File: src/rtl/button_debounce.sv
// ----------------------------------------------------------------------------
// button_debounce
//   Conditions a raw active-low pushbutton for the button-driven FSMs.
//   The button is synchronised to clk, contact bounce is rejected, and the
//   block emits a clean pressed level plus one-cycle press, release and
//   long-press pulses. press_pulse can drive a downstream "go" input directly.
//
// Ports:
//   clk           in   system clock (12 MHz)
//   rst_btn       in   asynchronous active-low reset
//   btn_in        in   raw pushbutton, 0 = pressed, asynchronous to clk
//   btn_level     out  debounced state, 1 = pressed
//   press_pulse   out  one-cycle pulse on an accepted press
//   release_pulse out  one-cycle pulse on an accepted release
//   long_press    out  one-cycle pulse after a long hold, once per press
// ----------------------------------------------------------------------------
module button_debounce #(
  parameter int unsigned DEBOUNCE_CYCLES   = 120000,
  parameter int unsigned LONG_PRESS_CYCLES = 12000000,
  parameter int unsigned CNT_WIDTH         = 24
) (
  input  logic clk,
  input  logic rst_btn,
  input  logic btn_in,
  output logic btn_level,
  output logic press_pulse,
  output logic release_pulse,
  output logic long_press
);

  localparam logic [CNT_WIDTH-1:0] DEB_MAX  = CNT_WIDTH'(DEBOUNCE_CYCLES);
  localparam logic [CNT_WIDTH-1:0] HOLD_MAX = CNT_WIDTH'(LONG_PRESS_CYCLES);
  localparam logic [CNT_WIDTH-1:0] HOLD_PRE = CNT_WIDTH'(LONG_PRESS_CYCLES - 1);
  localparam logic [CNT_WIDTH-1:0] CNT_ONE  = CNT_WIDTH'(1);
  localparam logic [CNT_WIDTH-1:0] CNT_ZERO = '0;

  typedef enum logic [1:0] {
    IDLE         = 2'd0,
    PRESS_WAIT   = 2'd1,
    PRESSED      = 2'd2,
    RELEASE_WAIT = 2'd3
  } state_t;

  logic                 r_sync1;
  logic                 r_sync2;
  logic                 w_sync_in;
  state_t               r_state;
  logic [CNT_WIDTH-1:0] r_deb_cnt;
  logic [CNT_WIDTH-1:0] r_hold_cnt;

  // Two-flop synchroniser; resets to the released level (1).
  always_ff @(posedge clk or negedge rst_btn) begin
    if (!rst_btn) begin
      r_sync1 <= 1'b1;
      r_sync2 <= 1'b1;
    end else begin
      r_sync1 <= btn_in;
      r_sync2 <= r_sync1;
    end
  end

  // Invert so that 1 means pressed from here on.
  assign w_sync_in = ~r_sync2;

  // Debounce / hold-timer state machine with registered outputs.
  always_ff @(posedge clk or negedge rst_btn) begin
    if (!rst_btn) begin
      r_state       <= IDLE;
      r_deb_cnt     <= CNT_ZERO;
      r_hold_cnt    <= CNT_ZERO;
      btn_level     <= 1'b0;
      press_pulse   <= 1'b0;
      release_pulse <= 1'b0;
      long_press    <= 1'b0;
    end else begin
      press_pulse   <= 1'b0;
      release_pulse <= 1'b0;
      long_press    <= 1'b0;

      case (r_state)
        IDLE: begin
          if (w_sync_in) begin
            r_state   <= PRESS_WAIT;
            r_deb_cnt <= CNT_ONE;
          end
        end

        PRESS_WAIT: begin
          if (!w_sync_in) begin
            r_state   <= IDLE;
            r_deb_cnt <= CNT_ZERO;
          end else if (r_deb_cnt == DEB_MAX) begin
            r_state     <= PRESSED;
            r_deb_cnt   <= CNT_ZERO;
            r_hold_cnt  <= CNT_ZERO;
            btn_level   <= 1'b1;
            press_pulse <= 1'b1;
          end else begin
            r_deb_cnt <= r_deb_cnt + CNT_ONE;
          end
        end

        PRESSED: begin
          // Saturating hold timer; the pulse fires only on the final step,
          // so a saturated counter never re-fires within one press.
          if (r_hold_cnt != HOLD_MAX) begin
            r_hold_cnt <= r_hold_cnt + CNT_ONE;
            if (r_hold_cnt == HOLD_PRE) begin
              long_press <= 1'b1;
            end
          end
          if (!w_sync_in) begin
            r_state   <= RELEASE_WAIT;
            r_deb_cnt <= CNT_ONE;
          end
        end

        RELEASE_WAIT: begin
          // Hold timer is frozen while a release is being qualified.
          if (w_sync_in) begin
            r_state   <= PRESSED;
            r_deb_cnt <= CNT_ZERO;
          end else if (r_deb_cnt == DEB_MAX) begin
            r_state       <= IDLE;
            r_deb_cnt     <= CNT_ZERO;
            r_hold_cnt    <= CNT_ZERO;
            btn_level     <= 1'b0;
            release_pulse <= 1'b1;
          end else begin
            r_deb_cnt <= r_deb_cnt + CNT_ONE;
          end
        end

        default: begin
          r_state   <= IDLE;
          r_deb_cnt <= CNT_ZERO;
        end
      endcase
    end
  end

endmodule
File: config.mk
export PLATFORM = asap7
export DESIGN_NAME = button_debounce
export DESIGN_NICKNAME = d
export VERILOG_FILES = /design/src/rtl/button_debounce.sv
export SDC_FILE = /design/constraint.sdc
export NUM_CORES = 1
export LEC_CHECK = 0
export BUFFER_PORTS_ARGS = -buffer_cell BUFx2_ASAP7_75t_R
export CAP_MARGIN = 20
export CORE_MARGIN = 1
export CORE_UTILIZATION = 50
export CORNER = TC
export DETAILED_ROUTE_END_ITERATION = 8
export GPL_TIMING_DRIVEN = 0
export PLACE_DENSITY = 0.79
export SLEW_MARGIN = 20
export SYNTH_ARGS = -nofsm -noshare
export SYNTH_HDL_FRONTEND = slang
export SYNTH_SLANG_ARGS = --single-unit
File: constraint.sdc
# times in ps, capacitances in fF
create_clock -name clk -period 550 [get_ports clk]
set_input_delay 27.5 -clock clk [delete_from_list [all_inputs] [get_ports clk]]
set_output_delay 27.5 -clock clk [all_outputs]
set_load 2 [all_outputs]
## Yosys cells after proc, flatten, opt, wreduce, memory -nomap -nowiden

Index checks and enable logic that the tools add are counted.

| word-level totals | value |
|---|---|
| register bits | 56 |
| input bits | 3 |
| output and inout bits | 4 |
| word-level logic and storage cells | 64 |

| operators by class | value |
|---|---|
| add/sub/neg operators | 2 |
| eq/ne operators | 15 |
| muxes and demuxes | 31 |
| reductions and logical operators | 7 |

Operators with widths:

| kind | count |
|---|---|
| $mux W24 | 9 |
| $pmux W24 S4 | 1 |
| $pmux W24 S3 | 1 |
| $add A24 B1 Y24 const B | 2 |
| $eq A24 B17 Y1 const B | 1 |
| $eq A24 B24 Y1 const B | 1 |
| $ne A24 B24 Y1 const B | 1 |
| $ne A2 B2 Y1 const B | 7 |
| $mux W1 | 12 |
| $mux W2 | 6 |
| $pmux W2 S4 | 1 |
| $reduce_and A4 Y1 | 2 |
| $ne A3 B3 Y1 const B | 2 |
| $reduce_and A5 Y1 | 1 |
| $eq A2 B2 Y1 const B | 2 |
| $reduce_bool A3 Y1 | 1 |
| $eq A2 B1 Y1 const B | 1 |
| $logic_not A2 Y1 | 1 |
| $pmux W1 S2 | 1 |
| $reduce_and A2 Y1 | 1 |
| $reduce_bool A2 Y1 | 1 |

## Logic depth before layout (Yosys ltp)

Gate-level depths: netlist (run 1).

| depth | value |
|---|---|
| depth in word-level cells | 4 |
| depth in mapped cells | 9 |
| gate-level depth less buffers | 7 |

## Worst setup path after synthesis (run 1)

No wires, ideal clock.

| timing | value |
|---|---|
| kind | reg2reg |
| start | register r_deb_cnt[0] |
| end | register r_deb_cnt[17] |
| library setup time | 20.5 ps |
| data arrival time | 391.9 ps |
| data required time | 529.5 ps |
| slack | 137.6 ps |
| cell stages (with the launch flop) | 9 |
| path buffers | 1 |
| clock period less this slack | 412.4 ps |
| path through | DFFASRHQNx1 BUFx6f OR5x2 OR3x2 OR4x2 OR5x1 OR2x6 OR3x1 NAND2x2 |

| on the way | value |
|---|---|
| longest elaborated chain between the ends | 4 |
| elaborated cells between the ends (all ways) | 6 |
| those cells by class | add/sub: 1; eq/ne: 1; mux: 4 |

RTL lines:

| item | RTL line | text |
|---|---|---|
| from (decl) | 48 | `logic [CNT_WIDTH-1:0] r_deb_cnt;` |
| from (signal assigned) | 99 | `r_deb_cnt <= r_deb_cnt + CNT_ONE;` |
| from (signal assigned) | 130 | `r_deb_cnt <= r_deb_cnt + CNT_ONE;` |
| $add A24 B1 Y24 / $eq A24 B17 Y1 (equally long branches) | - |  |
| $mux W24 (*) | 92, 123 |  |
| $mux W24, on equally long branches | 120, 89 |  |
| $pmux W24 S4 (*) | 80 | `case (r_state)` |

Every way passes the cells marked *; elsewhere a longest branch is shown, timed or not.
A chain may end at the register's enable or synchronous reset.

## Final worst setup path (run 1)

| timing | value |
|---|---|
| start | register r_deb_cnt[4] |
| end | register r_deb_cnt[17] |

Same word-level chain as after synthesis.

==> results of run 1 <==
[cells by family after synthesis]
| kind of cell | after synthesis | share of synthesized area |
|---|---|---|
| other | 1 | 0.0009256 |
| buffers and inverters | 50 | 0.05677 |
| AND/OR/NAND/NOR | 124 | 0.2524 |
| flip-flops | 56 | 0.4492 |
| AO/OA/AOI/OAI | 98 | 0.2169 |
| XOR/XNOR | 7 | 0.02376 |
[cells in the mapped netlist, types with 12 or more instances]
master / instances / area [µm²]
OA21x2_ASAP7_75t_R: 28 / 2.858
AND2x2_ASAP7_75t_R: 12 / 1.050
BUFx2_ASAP7_75t_R: 12 / 0.8748
AND4x1_ASAP7_75t_R: 13 / 1.327
INVx1_ASAP7_75t_R: 36 / 1.575
OR4x1_ASAP7_75t_R: 16 / 1.633
DFFASRHQNx1_ASAP7_75t_R: 56 / 21.23
NAND2x1_ASAP7_75t_R: 13 / 1.137
AO21x1_ASAP7_75t_R: 28 / 2.449
OR2x2_ASAP7_75t_R: 13 / 1.137
OR3x1_ASAP7_75t_R: 22 / 1.925
OAI21x1_ASAP7_75t_R: 23 / 2.683
[metal layers]
metal / global-route usage / vias up
M7: 0 / -
M6: 0 / 0
M5: 0.01430 / 0
M4: 0.01440 / 8
M3: 0.1577 / 179
M2: 0.1865 / 1934
M1: - / 1293
[final timing paths]
path                                           from                   endpoint
max                        r_deb_cnt[4]$_DFFE_PN0P_  r_deb_cnt[17]$_DFFE_PN0P_
min                                          btn_in          r_sync1$_DFF_PN1_
max reg2reg                r_deb_cnt[4]$_DFFE_PN0P_  r_deb_cnt[17]$_DFFE_PN0P_
min reg2reg                       r_sync1$_DFF_PN1_          r_sync2$_DFF_PN1_
max in group asynchronous                   rst_btn  r_deb_cnt[19]$_DFFE_PN0P_
min in group asynchronous                   rst_btn          r_sync1$_DFF_PN1_
[worst register-to-register path, stage delays in order (launching register included)]
cell and delay (ps):
DFFASRHQNx1_ASAP7_75t_R 88, OR5x2_ASAP7_75t_R 76, OR3x2_ASAP7_75t_R 47, OR4x2_ASAP7_75t_R 62, OR5x1_ASAP7_75t_R 69, OR2x6_ASAP7_75t_R 36
OR3x1_ASAP7_75t_R 36, NAND2x2_ASAP7_75t_R 12
[power groups by stage]
stage          sequential, mW  clock, mW  combinational, mW
3_5_place_dp           0.0792          0             0.0234
3_3_place_gp           0.0792          0             0.0231
6_report               0.0766     0.0572             0.0254
4_1_cts                0.0765     0.0577             0.0237
2_1_floorplan          0.0785          0             0.0191
5_1_grt                0.0769     0.0605             0.0268
[layout by cell type, fill, tap and decap left out, types with 16 or more instances in the layout]
cell type	count
TIEHIx1_ASAP7_75t_R	56
DFFASRHQNx1_ASAP7_75t_R	56
OAI21x1_ASAP7_75t_R	23
OR4x1_ASAP7_75t_R	16
OA21x2_ASAP7_75t_R	28
AO21x1_ASAP7_75t_R	28
INVx1_ASAP7_75t_R	36
BUFx2_ASAP7_75t_R	31
OR3x1_ASAP7_75t_R	22
[per-stage QoR]
stage / instances / util / setup slack (ps)
6_report: 485 / 0.5895 / 107.5
3_5_place_dp: 467 / 0.5708 / 119.3
5_1_grt: 485 / 0.5895 / 101.1
2_1_floorplan: 391 / - / 137.6
3_3_place_gp: 467 / 0.5708 / 121.4
4_1_cts: 478 / 0.5810 / 110.3
[what timing repair did]
action | CTS | global route
setup endpoints to repair | 0 | 0
hold buffers | 3 | 5
hold endpoints to repair | 1 | 20
[state kept, by name, summed over array words and instances (netlist names)]
| signal | count |
|---|---|
| long_press | 1 |
| r_state | 2 |
| release_pulse | 1 |
| press_pulse | 1 |
| r_deb_cnt | 24 |
| r_sync2 | 1 |
| r_hold_cnt | 24 |
| r_sync1 | 1 |
| btn_level | 1 |
[layout make-up]
type	count	area share
tie	56	0.04549
timing repair buffer	16	0.02654
tap	70	0.03791
sequential	56	0.3943
clock inverter	2	0.003249
clock buffer	6	0.01002
buffer	14	0.02058
multi-input combinational	229	0.4327
inverter	36	0.02924
==> impl_metrics.env, run 1 <==
export IMPL_cts_reportedPaths_clkPinSlew_ps=52
export IMPL_grt_pass1_vias=3074
export IMPL_cts_htree_levels=2
export IMPL_finalHoldViolCount=0
export IMPL_critical_path_top_delay_family="simple AND/OR/NAND/NOR gates"
export IMPL_grt_start_max_net_pins=57
export IMPL_areaGrowthSynthToFinish_pct=13.95
export IMPL_synthesis_area_um2=47.25
export IMPL_dp_hpwl_um=595.5
export IMPL_postCtsSetupBuffers=0
export IMPL_chipHeight_um=11.72
export IMPL_timing_critical_path_depth=7
export IMPL_cellInternalPower_mw=0.09976
export IMPL_placed_area_um2=52.14
export IMPL_drt_pre_antenna_iters=3
export IMPL_routed_wl_m3_um=432
export IMPL_timing_critical_path_fanout_max=6
export IMPL_period_minus_slack_ps=442.5
export IMPL_finalSetupViolations=0
export IMPL_seqCellArea_um2=21.23
export IMPL_highest_layer="M5"
export IMPL_die_area_um2=137.4
export IMPL_groute_usage_overall=0.07667
export IMPL_grt_overflow=0
export IMPL_ctsResizeCount=0
export IMPL_postSynth_topFlopCell="DFFASRHQNx1_ASAP7_75t_R"
export IMPL_timing_worst_slew_pin_value_ps=83.76
export IMPL_timing_critical_path_to_type="register"
export IMPL_async_flop_share=1.000
export IMPL_drc_violation_count_after_routing=0
export IMPL_i_o_pins=7
export IMPL_holdCritPathClass="primary input to register"
export IMPL_m4_length_um=72
export IMPL_postRouteWirelength_um=852
export IMPL_clockBufferDepth=2
export IMPL_synthDistinctLibCells=32
export IMPL_power_share_of_the_clock_group=0.359
export IMPL_cts_tree="done"
export IMPL_worstPathBufferInverterCount=0
export IMPL_drive_above_1_share=0.2482
export IMPL_final_area_um2=53.84
export IMPL_cts_root_buffer_cell="BUFx2_ASAP7_75t_R"
export IMPL_floorplan_core_area_um2=91.34
export IMPL_route_vias_total=3414
export IMPL_outcome="finished clean"
export IMPL_n_fill_cell=494
export IMPL_total_power_mw=0.1592
export IMPL_worst_endpoint_arrival_ps=487
export IMPL_clock_skew_ps=7.963
export IMPL_vdd_drop_max_uv=1162
export IMPL_unrepaired_setup_endpoints_after_global_routing="false"
export IMPL_placement_io_buffers=6
export IMPL_design_final_nets=417
export IMPL_detail_route_iter0_violations=60
export IMPL_final_period_utilization=0.8045
export IMPL_multiInputGateArea_um2=23.30
export IMPL_seq_power_share=0.481
export IMPL_clock_fmax_mhz=2260
export IMPL_fin_setup_tns_ps=0
export IMPL_swShare=0.3733
export IMPL_whs_ps=7.576
export IMPL_synth_seq_area_share=0.4492
export IMPL_cp_slowest_cell="DFFASRHQNx1_ASAP7_75t_R"
export IMPL_timing_max_slew_rel_slack=0.7383
export IMPL_crit_required_ps=595
export IMPL_cp_cell_sequence="OR5x2, OR3x2, OR4x2, OR5x1, OR2x6, OR3x1, NAND2x2"
export IMPL_ws_path_type="register to register"
export IMPL_insertion_delay_ps=63
export IMPL_num_antenna_cells=0
export IMPL_synth_ff_latch_count=56
export IMPL_syn_inst=336
export IMPL_worst_hold_path_num_cells=4
export IMPL_critical_path_startpoint_type="register"
export IMPL_routed_wire_length_per_instance_um=1.757
export IMPL_grt_first_pass_wirelength_um=1411
export IMPL_max_stage_delay_ps=88
export IMPL_power_leakage_nw=39.64
export IMPL_cap_violations=0
export IMPL_p_switching_mw=0.05944
export IMPL_power_combinational_fraction=0.160
export IMPL_yosysWarnings=1
export IMPL_cts_buffers_inserted=5
export IMPL_post_synth_cell_area_avg_um2=0.1406
export IMPL_routed_via_density=7.039
export IMPL_worstRegToRegCells=7
export IMPL_drt_m2_wl_um=336
export IMPL_clock_sink_count=56
export IMPL_initial_utilization=0.5173
export IMPL_globalplace_congestion=0.5660
export IMPL_power_per_cell_area_nw_per_um2=2957
export IMPL_timing_reg2reg_setup_slack_ps=108
export IMPL_fp_dieW_um=11.72
export IMPL_rows=35
export IMPL_ant_nets=0
export IMPL_final_max_slew_viol_count=0
(Power assumes the default switching activity.)
==> run 2, diff against run 1 <==
- clock period: 550 -> 410 ps (I/O delays scaled with it)
==> impl_metrics.env, run 2 (synthesis results as in run 1) <==
export IMPL_period_minus_slack_ps=404.0
export IMPL_dp_hpwl_um=588.2
export IMPL_ant_nets=0
export IMPL_timing_critical_path_to_type="register"
export IMPL_crit_start="r_deb_cnt[0]$_DFFE_PN0P_"
export IMPL_cts_reportedPaths_clkPinSlew_ps=50
export IMPL_clock_sink_count=56
export IMPL_detail_route_iter0_violations=59
export IMPL_cts_root_buffer_cell="BUFx2_ASAP7_75t_R"
export IMPL_fp_dieW_um=11.72
export IMPL_finalSetupViolations=0
export IMPL_rows=35
export IMPL_clock_skew_ps=7.837
export IMPL_most_frequent_cells_in_the_layout="56 x DFFASRHQNx1_ASAP7_75t_R, 56 x TIEHIx1_ASAP7_75t_R, 36 x INVx1_ASAP7_75t_R, 30 x BUFx2_ASAP7_75t_R, 28 x OA21x2_ASAP7_75t_R"
export IMPL_finalHoldViolCount=0
export IMPL_fin_setup_tns_ps=0
export IMPL_outcome="finished clean"
export IMPL_final_max_slew_viol_count=0
export IMPL_i_o_pins=7
export IMPL_final_core_utilization=0.6026
export IMPL_drt_m2_wl_um=331
export IMPL_routed_wl_m3_um=429
export IMPL_cts_buffers_inserted=5
export IMPL_timing_worst_slew_pin_value_ps=69.16
export IMPL_floorplan_core_area_um2=91.34
export IMPL_regToRegStartpoint="r_deb_cnt[0]$_DFFE_PN0P_"
export IMPL_route_vias_total=3506
export IMPL_cap_violations=0
export IMPL_cts_htree_levels=2
export IMPL_timing_reg2reg_setup_slack_ps=6
export IMPL_routed_wire_length_per_instance_um=1.729
export IMPL_grt_pass1_vias=2958
export IMPL_postRouteWirelength_um=861
export IMPL_timing_max_slew_rel_slack=0.7839
export IMPL_crit_required_ps=453
export IMPL_groute_usage_overall=0.07629
export IMPL_power_leakage_nw=42.39
export IMPL_areaGrowthSynthToFinish_pct=16.48
export IMPL_die_area_um2=137.4
export IMPL_grt_overflow=0
export IMPL_num_antenna_cells=0
export IMPL_worst_endpoint_arrival_ps=447
export IMPL_cts_tree="done"
export IMPL_design_final_nets=431
export IMPL_biggestRegsByFlops="r_deb_cnt x24, r_hold_cnt x24, r_state x2"
export IMPL_final_period_utilization=0.9854
export IMPL_whs_ps=0.9141
export IMPL_initial_utilization=0.5173
export IMPL_chipHeight_um=11.72
export IMPL_ws_path_type="register to register"
export IMPL_placement_io_buffers=6
export IMPL_holdCritPathClass="primary input to async pin"
export IMPL_drt_pre_antenna_iters=3
export IMPL_clockBufferDepth=2
export IMPL_drive_above_1_share=0.2780
export IMPL_routed_via_density=7.040
export IMPL_globalplace_congestion=0.5539
export IMPL_grt_first_pass_wirelength_um=1382
export IMPL_drc_violation_count_after_routing=0
export IMPL_grt_start_max_net_pins=57
export IMPL_timing_critical_path_fanout_max=6
export IMPL_insertion_delay_ps=62
export IMPL_power_per_cell_area_nw_per_um2=3791
export IMPL_m4_length_um=91
export IMPL_critical_path_startpoint_type="register"
export IMPL_clock_fmax_mhz=2475
export IMPL_vdd_drop_max_uv=1613
-- run 2: worst paths after layout --
path | to | cells after the start
min | r_hold_cnt[3]$_DFFE_PN0P_ | 4
max in group asynchronous | r_deb_cnt[21]$_DFFE_PN0P_ | 4
max reg2reg | r_deb_cnt[17]$_DFFE_PN0P_ | 8
min reg2reg | r_sync2$_DFF_PN1_ | 1
max | r_deb_cnt[17]$_DFFE_PN0P_ | 8
min in group clk | r_sync1$_DFF_PN1_ | 5
-- run 2: layout make-up --
cell class	instances	area [µm²]
clock inverter	2	0.1458
inverter	36	1.575
tie	56	2.449
fill	489	36.30
buffer	14	1.108
timing repair buffer	30	2.785
sequential	56	21.23
tap	70	2.041
multi-input combinational	229	23.34
clock buffer	5	0.3645
-- run 2: worst max-delay path, cell delays in order, from the launching register on --
cell and delay (ps):
DFFASRHQNx1_ASAP7_75t_R 69, BUFx6f_ASAP7_75t_R 23, OR5x2_ASAP7_75t_R 60, OR3x2_ASAP7_75t_R 44
OR4x2_ASAP7_75t_R 44, OR5x1_ASAP7_75t_R 63, OR2x6_ASAP7_75t_R 37, OR3x1_ASAP7_75t_R 34
NAND2x2_ASAP7_75t_R 12
-- run 2: routing by layer --
layer	up-vias	track usage	share of wire
M6	0	0	0
M1	1320	-	-
M4	8	0.01440	0.11
M2	1958	0.1937	0.38
M3	220	0.1507	0.50
M7	-	0	0
M5	0	0.01339	0.010
-- run 2: metrics by stage --
| step | std cells | cell area, µm² | setup slack [ps] | power [mW] |
|---|---|---|---|---|
| after global placement | 467 | 52.14 | -10.80 | 0.1371 |
| after floorplan | 391 | 49.66 | 5.395 | 0.1309 |
| after global routing | 498 | 55.04 | -0.6784 | 0.2152 |
| final | 498 | 55.04 | 5.968 | 0.2086 |
| after CTS | 485 | 53.60 | 0.7191 | 0.2052 |
| after detailed placement | 467 | 52.14 | -10.83 | 0.1377 |
-- run 2: what timing repair did --
item,in CTS,in global routing
endpoints found under the hold margin,1,16
setup buffers,8,7
pin swaps,5,6
gates cloned,0,0
hold buffers,3,4
setup endpoints to repair,6,13
gates resized for setup,2,1
-- run 2: power breakdown --
part           internal [mW]  switching (mW)  total [mW]
logic                 0.0194          0.0252      0.0447
registers             0.0959         0.00287      0.0988
clock network         0.0147          0.0504      0.0651
total                  0.130          0.0785       0.209
